<file path="src/rtl/hex_line_formatter.sv">
// hex_line_formatter
// Serialises one packed set of ASCII-hex words into a UART byte stream:
// most-significant digit first, words separated by SEP, line closed by
// CR LF (or LF only). One line is captured per transaction; the output
// byte and its valid flag are registered and hold while the sink stalls.

module hex_line_formatter #(
  parameter int         HEX_DIGIT_W = 4,
  parameter int         NUM_WORDS   = 3,
  parameter logic [7:0] SEP         = 8'h20,
  parameter int         EOL_CRLF    = 1
) (
  input  logic                              clk,
  input  logic                              rst,
  input  logic                              in_valid,
  output logic                              in_ready,
  input  logic [NUM_WORDS*HEX_DIGIT_W*8-1:0] in_ascii,
  output logic                              out_valid,
  input  logic                              out_ready,
  output logic [7:0]                        out_data,
  output logic                              busy
);

  localparam int TOTAL_W = NUM_WORDS * HEX_DIGIT_W * 8;
  localparam int WW      = (NUM_WORDS   > 1) ? $clog2(NUM_WORDS)   : 1;
  localparam int DW      = (HEX_DIGIT_W > 1) ? $clog2(HEX_DIGIT_W) : 1;

  localparam logic [WW-1:0] LAST_WORD = WW'(NUM_WORDS - 1);
  localparam logic [DW-1:0] TOP_DIGIT = DW'(HEX_DIGIT_W - 1);

  typedef enum logic [2:0] {
    ST_IDLE,
    ST_DIGIT,
    ST_SEP,
    ST_CR,
    ST_LF
  } state_t;

  state_t             state;
  logic [WW-1:0]      word_idx;
  logic [DW-1:0]      digit_idx;
  logic [TOTAL_W-1:0] cap;

  // Byte (w*HEX_DIGIT_W + d) of a packed line is digit d of word w.
  function automatic logic [7:0] pick(input logic [TOTAL_W-1:0] v,
                                      input logic [31:0]        w,
                                      input logic [31:0]        d);
    return v[(w * HEX_DIGIT_W + d) * 8 +: 8];
  endfunction

  // Ready only when idle and not being reset; independent of in_valid.
  assign in_ready = (state == ST_IDLE) && !rst;
  assign busy     = (state != ST_IDLE);

  // Line sequencer: capture on accept, then advance one byte per accepted output.
  // out_data always holds the byte for the current state, so each transition
  // loads the byte belonging to the state being entered.
  always_ff @(posedge clk) begin
    if (rst) begin
      state     <= ST_IDLE;
      out_valid <= 1'b0;
      out_data  <= '0;
      word_idx  <= '0;
      digit_idx <= '0;
      cap       <= '0;
    end else begin
      case (state)
        ST_IDLE: begin
          if (in_valid) begin
            cap       <= in_ascii;
            word_idx  <= '0;
            digit_idx <= TOP_DIGIT;
            out_data  <= pick(in_ascii, 32'd0, 32'(TOP_DIGIT));
            out_valid <= 1'b1;
            state     <= ST_DIGIT;
          end
        end

        ST_DIGIT: begin
          if (out_ready) begin
            if (digit_idx != '0) begin
              digit_idx <= digit_idx - DW'(1);
              out_data  <= pick(cap, 32'(word_idx), 32'(digit_idx - DW'(1)));
            end else if (word_idx < LAST_WORD) begin
              state    <= ST_SEP;
              out_data <= SEP;
            end else if (EOL_CRLF != 0) begin
              state    <= ST_CR;
              out_data <= 8'h0D;
            end else begin
              state    <= ST_LF;
              out_data <= 8'h0A;
            end
          end
        end

        ST_SEP: begin
          if (out_ready) begin
            state     <= ST_DIGIT;
            word_idx  <= word_idx + WW'(1);
            digit_idx <= TOP_DIGIT;
            out_data  <= pick(cap, 32'(word_idx + WW'(1)), 32'(TOP_DIGIT));
          end
        end

        ST_CR: begin
          if (out_ready) begin
            state    <= ST_LF;
            out_data <= 8'h0A;
          end
        end

        ST_LF: begin
          if (out_ready) begin
            state     <= ST_IDLE;
            out_valid <= 1'b0;
            out_data  <= '0;
            word_idx  <= '0;
            digit_idx <= '0;
          end
        end

        default: begin
          state     <= ST_IDLE;
          out_valid <= 1'b0;
          out_data  <= '0;
        end
      endcase
    end
  end

endmodule

</file>
<file path="config.mk">
export PLATFORM = ihp-sg13g2
export DESIGN_NAME = hex_line_formatter
export DESIGN_NICKNAME = d
export VERILOG_FILES = /design/src/rtl/hex_line_formatter.sv
export SDC_FILE = /design/constraint.sdc
export NUM_CORES = 1
export LEC_CHECK = 0
export CAP_MARGIN = 20
export CORE_MARGIN = 20
export CORE_UTILIZATION = 35
export CTS_BUF_LIST = sg13g2_buf_4
export DETAILED_ROUTE_END_ITERATION = 6
export DONT_BUFFER_PORTS = 1
export PLACE_DENSITY = 0.51
export SLEW_MARGIN = 5
export SYNTH_ARGS = -nofsm -noshare
export SYNTH_HDL_FRONTEND = slang
export SYNTH_SLANG_ARGS = --single-unit
</file>
<file path="constraint.sdc">
create_clock -name clk -period 2.12 [get_ports clk]
set_clock_uncertainty 0.15 [all_clocks]
set_input_delay 0.212 -clock clk [delete_from_list [all_inputs] [get_ports clk]]
set_output_delay 0.212 -clock clk [all_outputs]
set_load 0.01 [all_outputs]
</file>
Word level (Yosys, flattened, before mapping)
Index checks and enable logic that the tools add are counted.
{ "classes": {"n_addsub": 6, "n_lt_le_gt_ge": 1, "eq_ne": 11, "shifts": 2, "n_mux": 28, "n_bitwise": 1, "reduce_logical": 14} }
{ "op_table": {"columns": ["op", "count"], "rows": [
  ["$shiftx A96 B10 Y8", 1],
  ["$shiftx A96 B33 Y8", 1],
  ["$mux W8", 6],
  ["$pmux W8 S5", 1],
  ["$mux W3", 6],
  ["$pmux W3 S5", 1],
  ["$mux W2", 7],
  ["$ne A2 B2 Y1 const B", 7],
  ["$reduce_and A6 Y1", 2],
  ["$pmux W2 S4", 1],
  ["$add A5 B2 Y6 const B", 1],
  ["$add A5 B3 Y6", 1],
  ["$eq A3 B2 Y1 const B", 2],
  ["$mux W6", 1],
  ["$pmux W2 S3", 1],
  ["$reduce_bool A3 Y1", 2],
  ["$reduce_and A5 Y1", 1],
  ["$reduce_and A4 Y1", 1],
  ["$reduce_bool A4 Y1", 1],
  ["$add A2 B1 Y3 const B", 1],
  ["$eq A3 B1 Y1 const B", 1],
  ["$eq A3 B3 Y1 const B", 1],
  ["$logic_not A3 Y1", 1],
  ["$mux W1", 3],
  ["other kinds (12)", 12]
]} }
{ "word_totals": {"ff_bits": 112, "inputBits": 100, "out_inout_bits": 11, "wordCells": 69} }

Longest topological paths before layout
Gate-level depths: netlist (run 1).
{ "logic_depth": {"depth_word": 6, "depth_mapped": 9, "ltp_nobuf": 5} }

Worst setup path after synthesis (run 1)
OpenSTA, ideal clock, no wires.
{ "synth_timing": {"kind": "reg2reg", "startpoint": "register state[1]", "endpoint": "register digit_idx[1]", "setup_ns": 0.117, "arrival_time_ns": 0.969, "t_required_ns": 1.853, "slack_ns": 0.883, "stages_incl_launch_ff": 7, "path_buffers": 1, "period_less_slack_ns": 1.237, "cell_sequence": "dfrbpq_1 > buf_16 > mux2_2 > a22oi_1 > a221oi_1 > o21ai_1 > and2_1"} }
{ "synth_between": {"elab_chain_len": 3, "elab_cells_between_ends": 12, "cone_classes": "8 x eq/ne; 1 x mux; 3 x reduce/logical"} }
{ "synth_rtl": {"columns": ["item", "line", "rtl"], "rows": [
  ["start, declared", "39", "state_t state;"],
  ["start signal, assigned", "60", "state <= ST_IDLE;"],
  ["start signal, assigned", "75", "state <= ST_DIGIT;"],
  ["start signal, assigned", "85", "state <= ST_SEP;"],
  ["$eq A3 B1 Y1, or another cell as far along", "67", "case (state)"],
  ["$ne A2 B2 Y1 (no source line) or $reduce_bool A4 Y1 (tied branches)", null, null],
  ["$reduce_and A6 Y1 (no source line)", null, null],
  ["end signal, assigned", "82", "digit_idx <= digit_idx - DW'(1);"],
  ["end, declared", "41", "logic [DW-1:0] digit_idx;"]
]} }
Parallel ways exist; a longest one is shown, timed or not.
A chain may end at the register's enable or synchronous reset.

Worst setup path after layout (run 1)
{ "layout_timing": {"startpoint": "register state[2]", "endpoint": "register cap[5]"} }
{ "layout_between": {"elab_chain_len": 2} }
{ "layout_rtl": {"columns": ["item", "line", "rtl"], "rows": [
  ["$logic_not A3 Y1", "67", null],
  ["$reduce_and A2 Y1 (no source line)", null, null],
  ["end signal, assigned", "70", "cap <= in_ascii;"],
  ["end, declared", "42", "logic [TOTAL_W-1:0] cap;"]
]} }
No other way between the ends.

==> results of run 1 <==
==> layer usage <==
layer / vias up / global-route usage [%]
Metal5: - / 0
Metal2: 2338 / 18.92
Metal3: 88 / 11.98
Metal1: 2710 / -
Metal4: 0 / 0.09815
==> power groups by stage <==
stage	combinational, W	clock (W)	sequential [W]
global route	0.000814	0.000839	0.00300
global placement	0.000535	0	0.00303
detailed placement	0.000542	0	0.00303
floorplan	0.000504	0	0.00298
CTS	0.000724	0.000771	0.00299
finish	0.000736	0.000747	0.00299
==> tightest hold or removal path, delay by kind of cell <==
family | cells | cell delay (ns)
AOI/OAI and AO/OA | 1 | 0.09
and+or+nand+nor | 2 | 0.16
==> layout by cell type, fill, tap and decap left out, types with 12 or more instances in the layout <==
cell,instances
nand2_1,196
a221oi_1,28
dfrbpq_1,106
dlygate4sd3_1,126
nor2_1,12
mux2_1,21
nor2b_1,14
o21ai_1,19
a21oi_1,111
buf_4,20
buf_1,56
tiehi,106
inv_1,14
==> final timing paths <==
kind | start | end
max reg2reg | state[2] | cap[5]
min | in_ascii[28] | out_data[4]
max | state[2] | cap[5]
min reg2reg | cap[88] | cap[88]
==> through the flow <==
stage / worst slack (ns) / total power (W) / utilization [%] / instance area, um2 / hold slack [ns]
3_5_place_dp: 0.4440 / 0.003571 / 37.08 / 10900 / 0.1406
2_1_floorplan: 0.8835 / 0.003486 / - / 11270 / 0.1255
5_1_grt: 0.09878 / 0.004650 / 45.36 / 13330 / 0.008330
3_3_place_gp: 0.4914 / 0.003562 / 37.08 / 10900 / 0.1375
4_1_cts: 0.02156 / 0.004483 / 45.03 / 13240 / 0.01027
6_report: 0.1992 / 0.004469 / 45.36 / 13330 / 0.03477
==> Yosys cell counts (all sizes together) (4+ instances only) <==
cell type and instances:
nand4 4, buf 57, nand2 196, o21ai 19, a21oi 111, a21o 8
a221oi 28, nor2 14, mux2 22, dfrbpq 106, nand2b 11, nand3 7
nor2b 14, nor3 6, nand3b 5, and3 5, inv 11, and2 9
==> cell families after synthesis <==
logic type | Yosys count
buffers and inverters | 68
other | 1
XOR/XNOR | 1
AO/OA/AOI/OAI | 169
AND/OR/NAND/NOR | 278
flip-flops | 106
multiplexers | 24
==> cell type report <==
type | count | share of cell area [%]
sequential | 106 | 38.95
multi-input combinational | 472 | 33.23
timing repair buffer | 193 | 19.46
tie | 106 | 5.770
clock buffer | 17 | 1.851
inverter | 11 | 0.4899
clock inverter | 6 | 0.2450
==> what timing repair did <==
action	4_1_cts	5_1_grt
resized for setup	0	0
endpoints found under the hold margin	103	0
setup buffers	0	2
hold buffers	126	0
setup endpoints to repair	0	4
==> sequential cells by signal, indices dropped and copies added, names as in the netlist <==
signal     flops
cap           90
digit_idx      2
out_data       8
out_valid      1
state          3
word_idx       2
==> summary.md, run 1 <==
| Metric | Value |
|---|---|
| Status | finished, violations left |
| Failing checks | fanout limit |
| Power per cell area | 335.2 nW/um2 |
| Metal3 WL post-DR | 11.25 mm |
| Clock Root Buffer | buf_4 |
| Complex-gate fraction of the synthesized area | 16.37% |
| Seq/Total Area, Yosys | 49.44% |
| Avg Synthesized Cell Area | about 16 um2 |
| R2R depth | 7 |
| Slew @ Worst Pin | 0.4702 ns |
| Most frequent CP cell | nand2_1 |
| Sw Ratio | 20.10% |
| Die Wd | 213.2 um |
| Simple-gate share of the synthesized area | 21.13% |
| Worst path cell trace | nor3_2 -> nand2_1 -> buf_2 -> buf_1 -> nand2_1 -> a21oi_1 -> dlygate4sd3_1 |
| DR WL Metal4 | 567 um |
| Main combinational cell family by area after synthesis | simple AND/OR/NAND/NOR gates |
| Fin crit share | 90.60% |
| Syn-to-layout area delta | 26.93% |
| Min Tclk post-route | 1.921 ns |
| Total wire length | about 25 mm |
| Layout cell share with drive strength beyond 1 | 4.061% |
| Io pins | 111 |
| Critical path depth | 7 |
| CTS buffer count | 17 |
| Worst vdd ir | 6.476 mV |
| Placeable Area | 29390 um2 |
| Post-synthesis mux area share | 4.543% |
| Max-fanout violation count | 1 |
| WL/cell | between 20 and 30 um |
| Starting DRT DRC Count | approximately 320 |
| Mapped cell area | between 10000 and 15000 um2 |
| Hold crit path type | input pin to flip-flop |
| Antenna violations before repair | 0 |
| Xor/xnor cell area share of the yosys netlist | 0.1382% |
| Largest net degree at the start of global routing | between 50 and 60 |
| Largest stage delay, worst path | around 0.4 ns |
| Final setup TNS | 0 ns |
| Cells taking the most area after synthesis | dfrbpq_1 (49%), nand2_1 (14%), a21oi_1 (9.6%), a221oi_1 (3.9%), mux2_1 (3.6%) |
| Share of the synthesized area in the top cell type | 49.44% |
| Routed vias | between 5000 and 6000 |
| Vias in the first global route | ~5400 |
| DRC | 0 |
| Synth Flop Type | dfrbpq_1 |
| IO buf count | 0 |
| Critical path required time | 2.17 ns |
| CTS clk-pin slew, worst paths | 0.06 ns |
| Drt first pass iters | 4 |
| Critical path's top delay family | buffers and inverters |
| Comb power frac | 16.5% |
| Gr usage total | roughly 7.6% |
| Cell taking the most area after synthesis | dfrbpq_1 |
| Pleak | 1070 nW |
| Well Taps | 0 |
| Kind of critical path | flip-flop to flip-flop |
| Final Setup Violations | 0 |
| Nets | between 1000 and 1500 |
| Fillers | 1805 |
| H-tree depth | 4 |
| Slowest cell on crit path | dlygate4sd3_1 |
| Die H | 213.2 um |
| Multi-input logic area | 4431 um2 |
| CP arrival | 1.97 ns |
| Metal2 WL | 13.59 mm |
| Ant. Diodes | 0 |
| Starting density of the core | roughly 36% |
| Layout Cells excl Fill | 911 |
| Critical Path Start Type | flip-flop |
| Fin. Hold Viols | 0 |
| Synth warn | 1 |
| Critical path fanouts, max | 8 |
| Placer Congestion | 0.5632 |
| CTS tree | done |
| CP bufs+invs | 3 |
| Max Cap Violations | 0 |
| Max clock buf depth | 2 |
| Vias per std cell | 5.638 |
| Gr ovfl total | 0 |
| Post-Place Cells | 751 |
| Switch Pwr | approximately 0.0009 W |
| R2R setup slack | roughly 0.2 ns |
| Post-route ant nets | 0 |
| # clock sinks | 106 |
| Worst hold stages | 3 |
| Top routing layer in use | Metal4 |
| Synth cell types | 34 |
| DP Wirelength | between 15 and 20 mm |
| Share of total power in the clock network | between 10% and 20% |
| Clock Latency Late Sink | 0.32 ns |
| Yosys reg bits | 106 |
| Die area | approximately 45000 um2 |
| Worst rel slew slack | between 80% and 90% |
| # rows | 45 |
| Reg power frac | roughly two thirds |
| Synth Instances | between 600 and 700 |
| RSZ-0062 raised after global routing | false |
| Max Clock Freq | about 520 MHz |
| Wire length of the first global-routing pass | 38.14 mm |
| Setup crit end kind | flip-flop |
| Flip-flop and latch area | between 5000 and 6000 um2 |
| Final slew viol count | 0 |
| Cell internal pwr | ~0.0036 W |
Power figures use the tool's default switching activity.
==> run 2, diff against run 1 <==
--- a/config.mk
+++ b/config.mk
@@ -5,6 +5,7 @@
 export SDC_FILE = /design/constraint.sdc
 export NUM_CORES = 1
 export LEC_CHECK = 0
+export ABC_AREA = 1
 export CAP_MARGIN = 20
 export CORE_MARGIN = 20
 export CORE_UTILIZATION = 35
==> run 2 against run 1 <==
The run still ends with fanout limit unresolved. Global-route usage increased by 0.23 points. Sequential cell count unchanged. Routed wire length decreased by 1.0%. Final cell count increased by 2.6%. Design area decreased by 4.9%. Core utilization decreased by 0.23 points. Die area decreased by 3.6%. Non-clock buffer count decreased by 32.
==> summary.md, run 2 <==
| Metric | Value |
|---|---|
| Synth Instances | 690 |
| # rows | 44 |
| CP bufs+invs | 5 |
| CP arrival | 1.68 ns |
| Largest stage delay, worst path | 0.25 ns |
| Count leader, synth | a21oi_1 |
| Critical path fanouts, max | 8 |
| Largest net degree at the start of global routing | 17 |
| Gr ovfl total | 0 |
| Max reg flops | 90 |
| Syn-to-layout area delta | 26.31% |
| Post-synthesis mux area share | 0% |
| Starting density of the core | 35.73% |
| Placed Area | 10790 um2 |
| Drt first pass iters | 4 |
| Nets | 1031 |
| Hold crit path type | input pin to flip-flop |
| Setup crit end kind | flip-flop |
| Vias per std cell | 5.484 |
| Final slew viol count | 0 |
| Top cells by count, synth | a21oi_1 (126), o21ai_1 (122), dfrbpq_1 (106), inv_1 (106), nand2_1 (81) |
| Total wire length | approximately 25 mm |
| Mapped cell area | 10040 um2 |
| Metal3 WL post-DR | 11.40 mm |
| Placer Congestion | 0.5526 |
| Critical Path Start Type | flip-flop |
| Max-fanout violation count | 1 |
| Cells taking the most area after synthesis | dfrbpq_1 (52%), a21oi_1 (11%), o21ai_1 (11%), nand2_1 (5.9%), inv_1 (5.7%) |
| Share of the synthesized area in the top cell type | 51.72% |
| # resized after CTS | 0 |
| CTS clk-pin slew, worst paths | 0.05 ns |
| Io pins | between 100 and 150 |
| Complex-gate fraction of the synthesized area | around a quarter |
| CTS Hold Bufs | 99 |
| Gr usage total | 7.783% |
| Worst vdd ir | 16.35 mV |
| Die H | 209.4 um |
| DR WL Metal4 | 883 um |
| Main combinational cell family by area after synthesis | compound AO/OA/AOI/OAI gates |
| Final Setup Violations | 0 |
| Commonest non-fill, non-tap cell in the layout | a21oi_1 |
| Clock Root Buffer | buf_4 |
| Clock Latency Late Sink | 0.31 ns |
| Fin. Hold Viols | 0 |
| Die area | 43840 um2 |
| Worst path cell trace | nor2_2 -> nand2_2 -> inv_2 -> nand2_1 -> buf_4 -> buf_1 -> buf_1 -> buf_1 -> a21oi_1 |
| Die Wd | 209.4 um |
| Power per cell area | 492.5 nW/um2 |
| Layout cell share with drive strength beyond 1 | about 4.6% |
| Min Tclk post-route | 1.655 ns |
| IO buf count | 0 |
| Wire length of the first global-routing pass | 38.13 mm |
| Yosys reg bits | 106 |
| Pleak | between 1000 and 1500 nW |
| Slew @ Worst Pin | roughly 0.26 ns |
| # clock sinks | 106 |
| Max clock buf depth | 2 |
| Critical path required time | 2.15 ns |
| Kind of critical path | flip-flop to flip-flop |
| Vias in the first global route | 5434 |
| Simple-gate share of the synthesized area | 12.04% |
| Xor/xnor cell area share of the yosys netlist | less than 1% |
| Status | finished, violations left |
| DP Wirelength | 20.00 mm |
| Design area | 12680 um2 |
| DRC | 0 |
| Max Cap Violations | 0 |
| Postcts setup bufs | 0 |
| Worst rel slew slack | 89.78% |
| Well Taps | 0 |
| Max Clock Freq | 604.2 MHz |
| Placeable Area | between 20000 and 30000 um2 |
| Seq/Total Area, Yosys | 51.72% |
| Slowest cell on crit path | dfrbpq_1 |
| Most frequent CP cell | buf_1 |
| H-tree depth | 4 |
| CTS buffer count | 17 |
| Routed vias | 5128 |
| Ant. Diodes | 0 |
| Antenna violations before repair | 0 |
| Fin crit share | 78.07% |
| Synth warn | 1 |
| RSZ-0062 raised after global routing | false |
| Critical path's top delay family | buffers and inverters |
| Avg Synthesized Cell Area | 14.55 um2 |
| Post-route ant nets | 0 |
| Metal2 WL | 12.87 mm |
| Biggest regs | cap: 90 flops, out_data: 8 flops, state: 3 flops |
| WL/cell | approximately 27 um |
| Synth Flop Type | dfrbpq_1 |
| Most flops, register | cap |
| CTS tree | done |
| Failing checks | fanout limit |
| Starting DRT DRC Count | 183 |
| Most frequent cells in the layout | a21oi_1 (126), o21ai_1 (122), inv_1 (112) |
| Final setup TNS | 0 ns |
| Synth cell types | 21 |
| Cell taking the most area after synthesis | dfrbpq_1 |
[run 2: stage by stage]
stage / hold slack (ns) / worst slack (ns) / total power (W) / std cells / util, %
floorplan: 0.1158 / 0.8804 / 0.004945 / 795 / -
global placement: 0.1264 / 0.5555 / 0.005401 / 813 / 38.38
detailed placement: 0.1259 / 0.4685 / 0.005426 / 813 / 38.38
CTS: 0.04045 / 0.4415 / 0.006292 / 935 / 45.13
global route: 0.04453 / 0.2830 / 0.006646 / 935 / 45.13
finish: 0.04447 / 0.4650 / 0.006246 / 935 / 45.13
[run 2: report_power, final]
group | switching [W] | total (W) | internal, W
Combinational | 0.00115 | 0.00176 | 0.000606
Sequential | 0.000286 | 0.00375 | 0.00346
Clock | 0.000435 | 0.000738 | 0.000302
[run 2: layout make-up]
type                            count  area (um2)
Timing Repair Buffer              161        2090
Sequential cell                   106        5193
Multi-Input combinational cell    426        3716
Inverter                          113       635.0
Fill cell                        1768       15420
Clock buffer                       17       246.8
Clock inverter                      6       32.66
Tie cell                          106       769.3
[run 2: cells by family after synthesis]
family / Yosys count
buf+inv: 157
xor+xnor: 1
other cells: 1
simple gates: 155
flops: 106
compound gates: 270
[run 2: worst register-to-register path: stages, from the launching register on]
cell and delay [ns]:
dfrbpq_1 0.25, nor2_2 0.11, nand2_2 0.12, inv_2 0.05
nand2_1 0.19, buf_4 0.16, buf_1 0.13, buf_1 0.16
buf_1 0.12, a21oi_1 0.09
[run 2: path summary, 6_finish.rpt]
kind,start,end,slack [ns],cells past startpoint
max reg2reg,state[2],cap[57],0.46,9
min,rst,cap[73],0.04,3
min reg2reg,cap[52],cap[52],0.15,2
max,state[2],cap[57],0.46,9
[run 2: per-layer routing]
metal   GRT usage, %  up-vias  part of all wire [%]
Metal1             -     2734                     -
Metal2         19.04     2299                    51
Metal3         12.51       93                    45
Metal4        0.3425        2                   3.5
Metal5             0        -                 0.012
==> run 3, diff against run 2 <==
--- a/config.mk
+++ b/config.mk
@@ -12,7 +12,7 @@
 export CTS_BUF_LIST = sg13g2_buf_4
 export DETAILED_ROUTE_END_ITERATION = 6
 export DONT_BUFFER_PORTS = 1
-export PLACE_DENSITY = 0.51
+export PLACE_DENSITY = 0.53
 export SLEW_MARGIN = 5
 export SYNTH_ARGS = -nofsm -noshare
 export SYNTH_HDL_FRONTEND = slang
==> constraint.sdc (replaced) <==
create_clock -name clk -period 1.36 [get_ports clk]
set_clock_uncertainty 0.15 [all_clocks]
set_input_delay 0.136 -clock clk [delete_from_list [all_inputs] [get_ports clk]]
set_output_delay 0.136 -clock clk [all_outputs]
set_load 0.01 [all_outputs]
==> run 3 against run 2 <==
The flow still finishes with violations (fanout limit). Die area unchanged. Core utilization increased by 2.1 points. Routed wire length shrank 1.7%. Setup slack worse by 0.42 ns. Clock power rose by 57%. Combinational power up 85%. Design area is 4.6% higher.
==> summary.md, run 3 (synthesis gave the netlist of run 2 again) <==
| Metric | Value |
|---|---|
| DP Wirelength | 19.62 mm |
| WL/cell | around 25 um |
| Commonest non-fill, non-tap cell in the layout | a21oi_1 |
| Antenna violations before repair | 0 |
| Worst rel slew slack | 92.72% |
| Max clock buf depth | 2 |
| Max-fanout violation count | 1 |
| Post-route ant nets | 0 |
| Post-Place Cells | 838 |
| Well Taps | 0 |
| Critical path fanouts, max | 5 |
| CTS tree | done |
| Clock Latency Late Sink | just over 0.3 ns |
| Gr ovfl total | 0 |
| Slowest cell on crit path | dfrbpq_2 |
| Kind of critical path | flip-flop to flip-flop |
| Critical Path Start Type | flip-flop |
| # rows | 44 |
| Sw Ratio | between 20% and 30% |
| DR WL Metal4 | 769 um |
| Power per cell area | 771.4 nW/um2 |
| Setup crit end kind | flip-flop |
| Nets | approximately 1100 |
| Biggest regs | cap: 90 flops, out_data: 8 flops, state: 3 flops |
| Routed vias | 5288 |
| Fin. Hold Viols | 0 |
| Io pins | 111 |
| Fin crit share | 96.58% |
| Share of total power in the clock network | a little under an eighth |
| Wire length of the first global-routing pass | 37.68 mm |
| Placer Congestion | between 0.5 and 0.6 |
| DRC | 0 |
| # clock sinks | about 110 |
| Die Wd | 209.4 um |
| Status | finished, violations left |
| Starting density of the core | 35.73% |
| Slew @ Worst Pin | 0.1825 ns |
| Multi-input logic area | 3767 um2 |
| Fillers | 1704 |
| CTS clk-pin slew, worst paths | 0.06 ns |
| Vias in the first global route | between 5000 and 6000 |
| Starting DRT DRC Count | 250 |
| Hold crit path type | input pin to flip-flop |
| Comb power frac | 31.8% |
| Die H | around 210 um |
| Ant. Diodes | 0 |
| Final setup TNS | 0 ns |
| Critical path required time | 1.41 ns |
| Power Total | 0.01023 W |
| Final slew viol count | 0 |
| RSZ-0062 raised after global routing | true |
| Max Clock Freq | 761.3 MHz |
| Total wire length | ~25 mm |
| Failing checks | fanout limit |
| Max reg flops | 90 |
| Drt first pass iters | 4 |
| Cell internal pwr | 0.007176 W |
| Clock Root Buffer | buf_4 |
| Largest net degree at the start of global routing | 17 |
| Flip-flop and latch area | 5206 um2 |
| CP arrival | 1.37 ns |
| Min Tclk post-route | 1.314 ns |
| Vias per std cell | 5.446 |
| Largest stage delay, worst path | 0.23 ns |
| Worst vdd ir | 14.13 mV |
| Reg power frac | a little under three fifths |
| Most flops, register | cap |
| Layout cell share with drive strength beyond 1 | 10.92% |
| Switch Pwr | just over 0.003 W |
| Metal2 WL | 12.89 mm |
| Die area | about 44000 um2 |
| Pleak | 996.4 nW |
| Syn-to-layout area delta | 32.13% |
| Worst path cell trace | inv_4 -> nand2_2 -> nor2_2 -> inv_2 -> nor2_2 -> buf_2 -> inv_2 -> a22oi_1 -> nand2_2 -> buf_1 -> a21oi_1 -> nor2_1 |
| CTS buffer count | 17 |
| Most frequent cells in the layout | a21oi_1 (124), o21ai_1 (122), inv_1 (106), tiehi (106) |
| Max Cap Violations | 0 |
| Layout Cells excl Fill | 971 |
| Placeable Area | 28100 um2 |
| Gr usage total | roughly 7.6% |
| Final Setup Violations | 0 |
| IO buf count | 0 |
| Metal3 WL post-DR | 11.06 mm |
| H-tree depth | 4 |
[run 3: path summary, 6_finish.rpt]
| kind | from | to | slack [ns] | cells after the start |
|---|---|---|---|---|
| hold reg to reg | cap[65] | cap[65] | 0.14 | 2 |
| setup / recovery | state[2] | digit_idx[1] | 0.05 | 12 |
| hold / removal | rst | state[2] | 0.13 | 2 |
| setup reg to reg | state[2] | digit_idx[1] | 0.05 | 12 |
[run 3: worst max-delay path, delay by kind of cell, from the launching register on]
kind            cells  cell delay, ns
compound gates      2            0.17
buf+inv             5            0.30
flops               1            0.23
simple gates        5            0.35
[run 3: metal layers]
layer | track usage, % | share of wire, %
Metal2 | 18.40 | 52
Metal3 | 12.21 | 45
Metal4 | 0.3325 | 3.1
Metal5 | 0 | 0.065
[run 3: stage by stage]
stage          util [%]  area (um2)  setup slack [ns]  hold WS, ns
4_1_cts           46.47       13060          0.008858       0.1483
5_1_grt           47.21       13270          -0.04062      0.09425
3_5_place_dp      39.64       11140          -0.05110      0.05102
2_1_floorplan         -       10800            0.1204       0.1158
3_3_place_gp      39.64       11140          -0.01579      0.04915
6_report          47.21       13270           0.04645       0.1267
[run 3: what timing repair did]
| action | 4_1_cts | 5_1_grt |
|---|---|---|
| gates resized for setup | 8 | 39 |
| setup buffers | 0 | 10 |
| endpoints found under the hold margin | 106 | 0 |
| setup endpoints to repair | 59 | 72 |
| pin swaps | 1 | 15 |
| hold buffers | 99 | 0 |
[run 3: final cells by class]
cell class | instances | area share [%]
Tie cell | 106 | 5.799
Sequential cell | 106 | 39.24
Timing Repair Buffer | 197 | 19.60
Clock buffer | 17 | 1.860
Clock inverter | 6 | 0.2462
Multi-Input combinational cell | 426 | 28.39
Inverter | 113 | 4.869
[run 3: power by group through the flow]
stage / clock network, W / logic [W] / registers [W]
after floorplan: 0 / 0.00203 / 0.00568
after global placement: 0 / 0.00277 / 0.00588
after detailed placement: 0 / 0.00283 / 0.00589
after CTS: 0.00121 / 0.00306 / 0.00583
after global routing: 0.00130 / 0.00363 / 0.00590
final: 0.00116 / 0.00325 / 0.00583
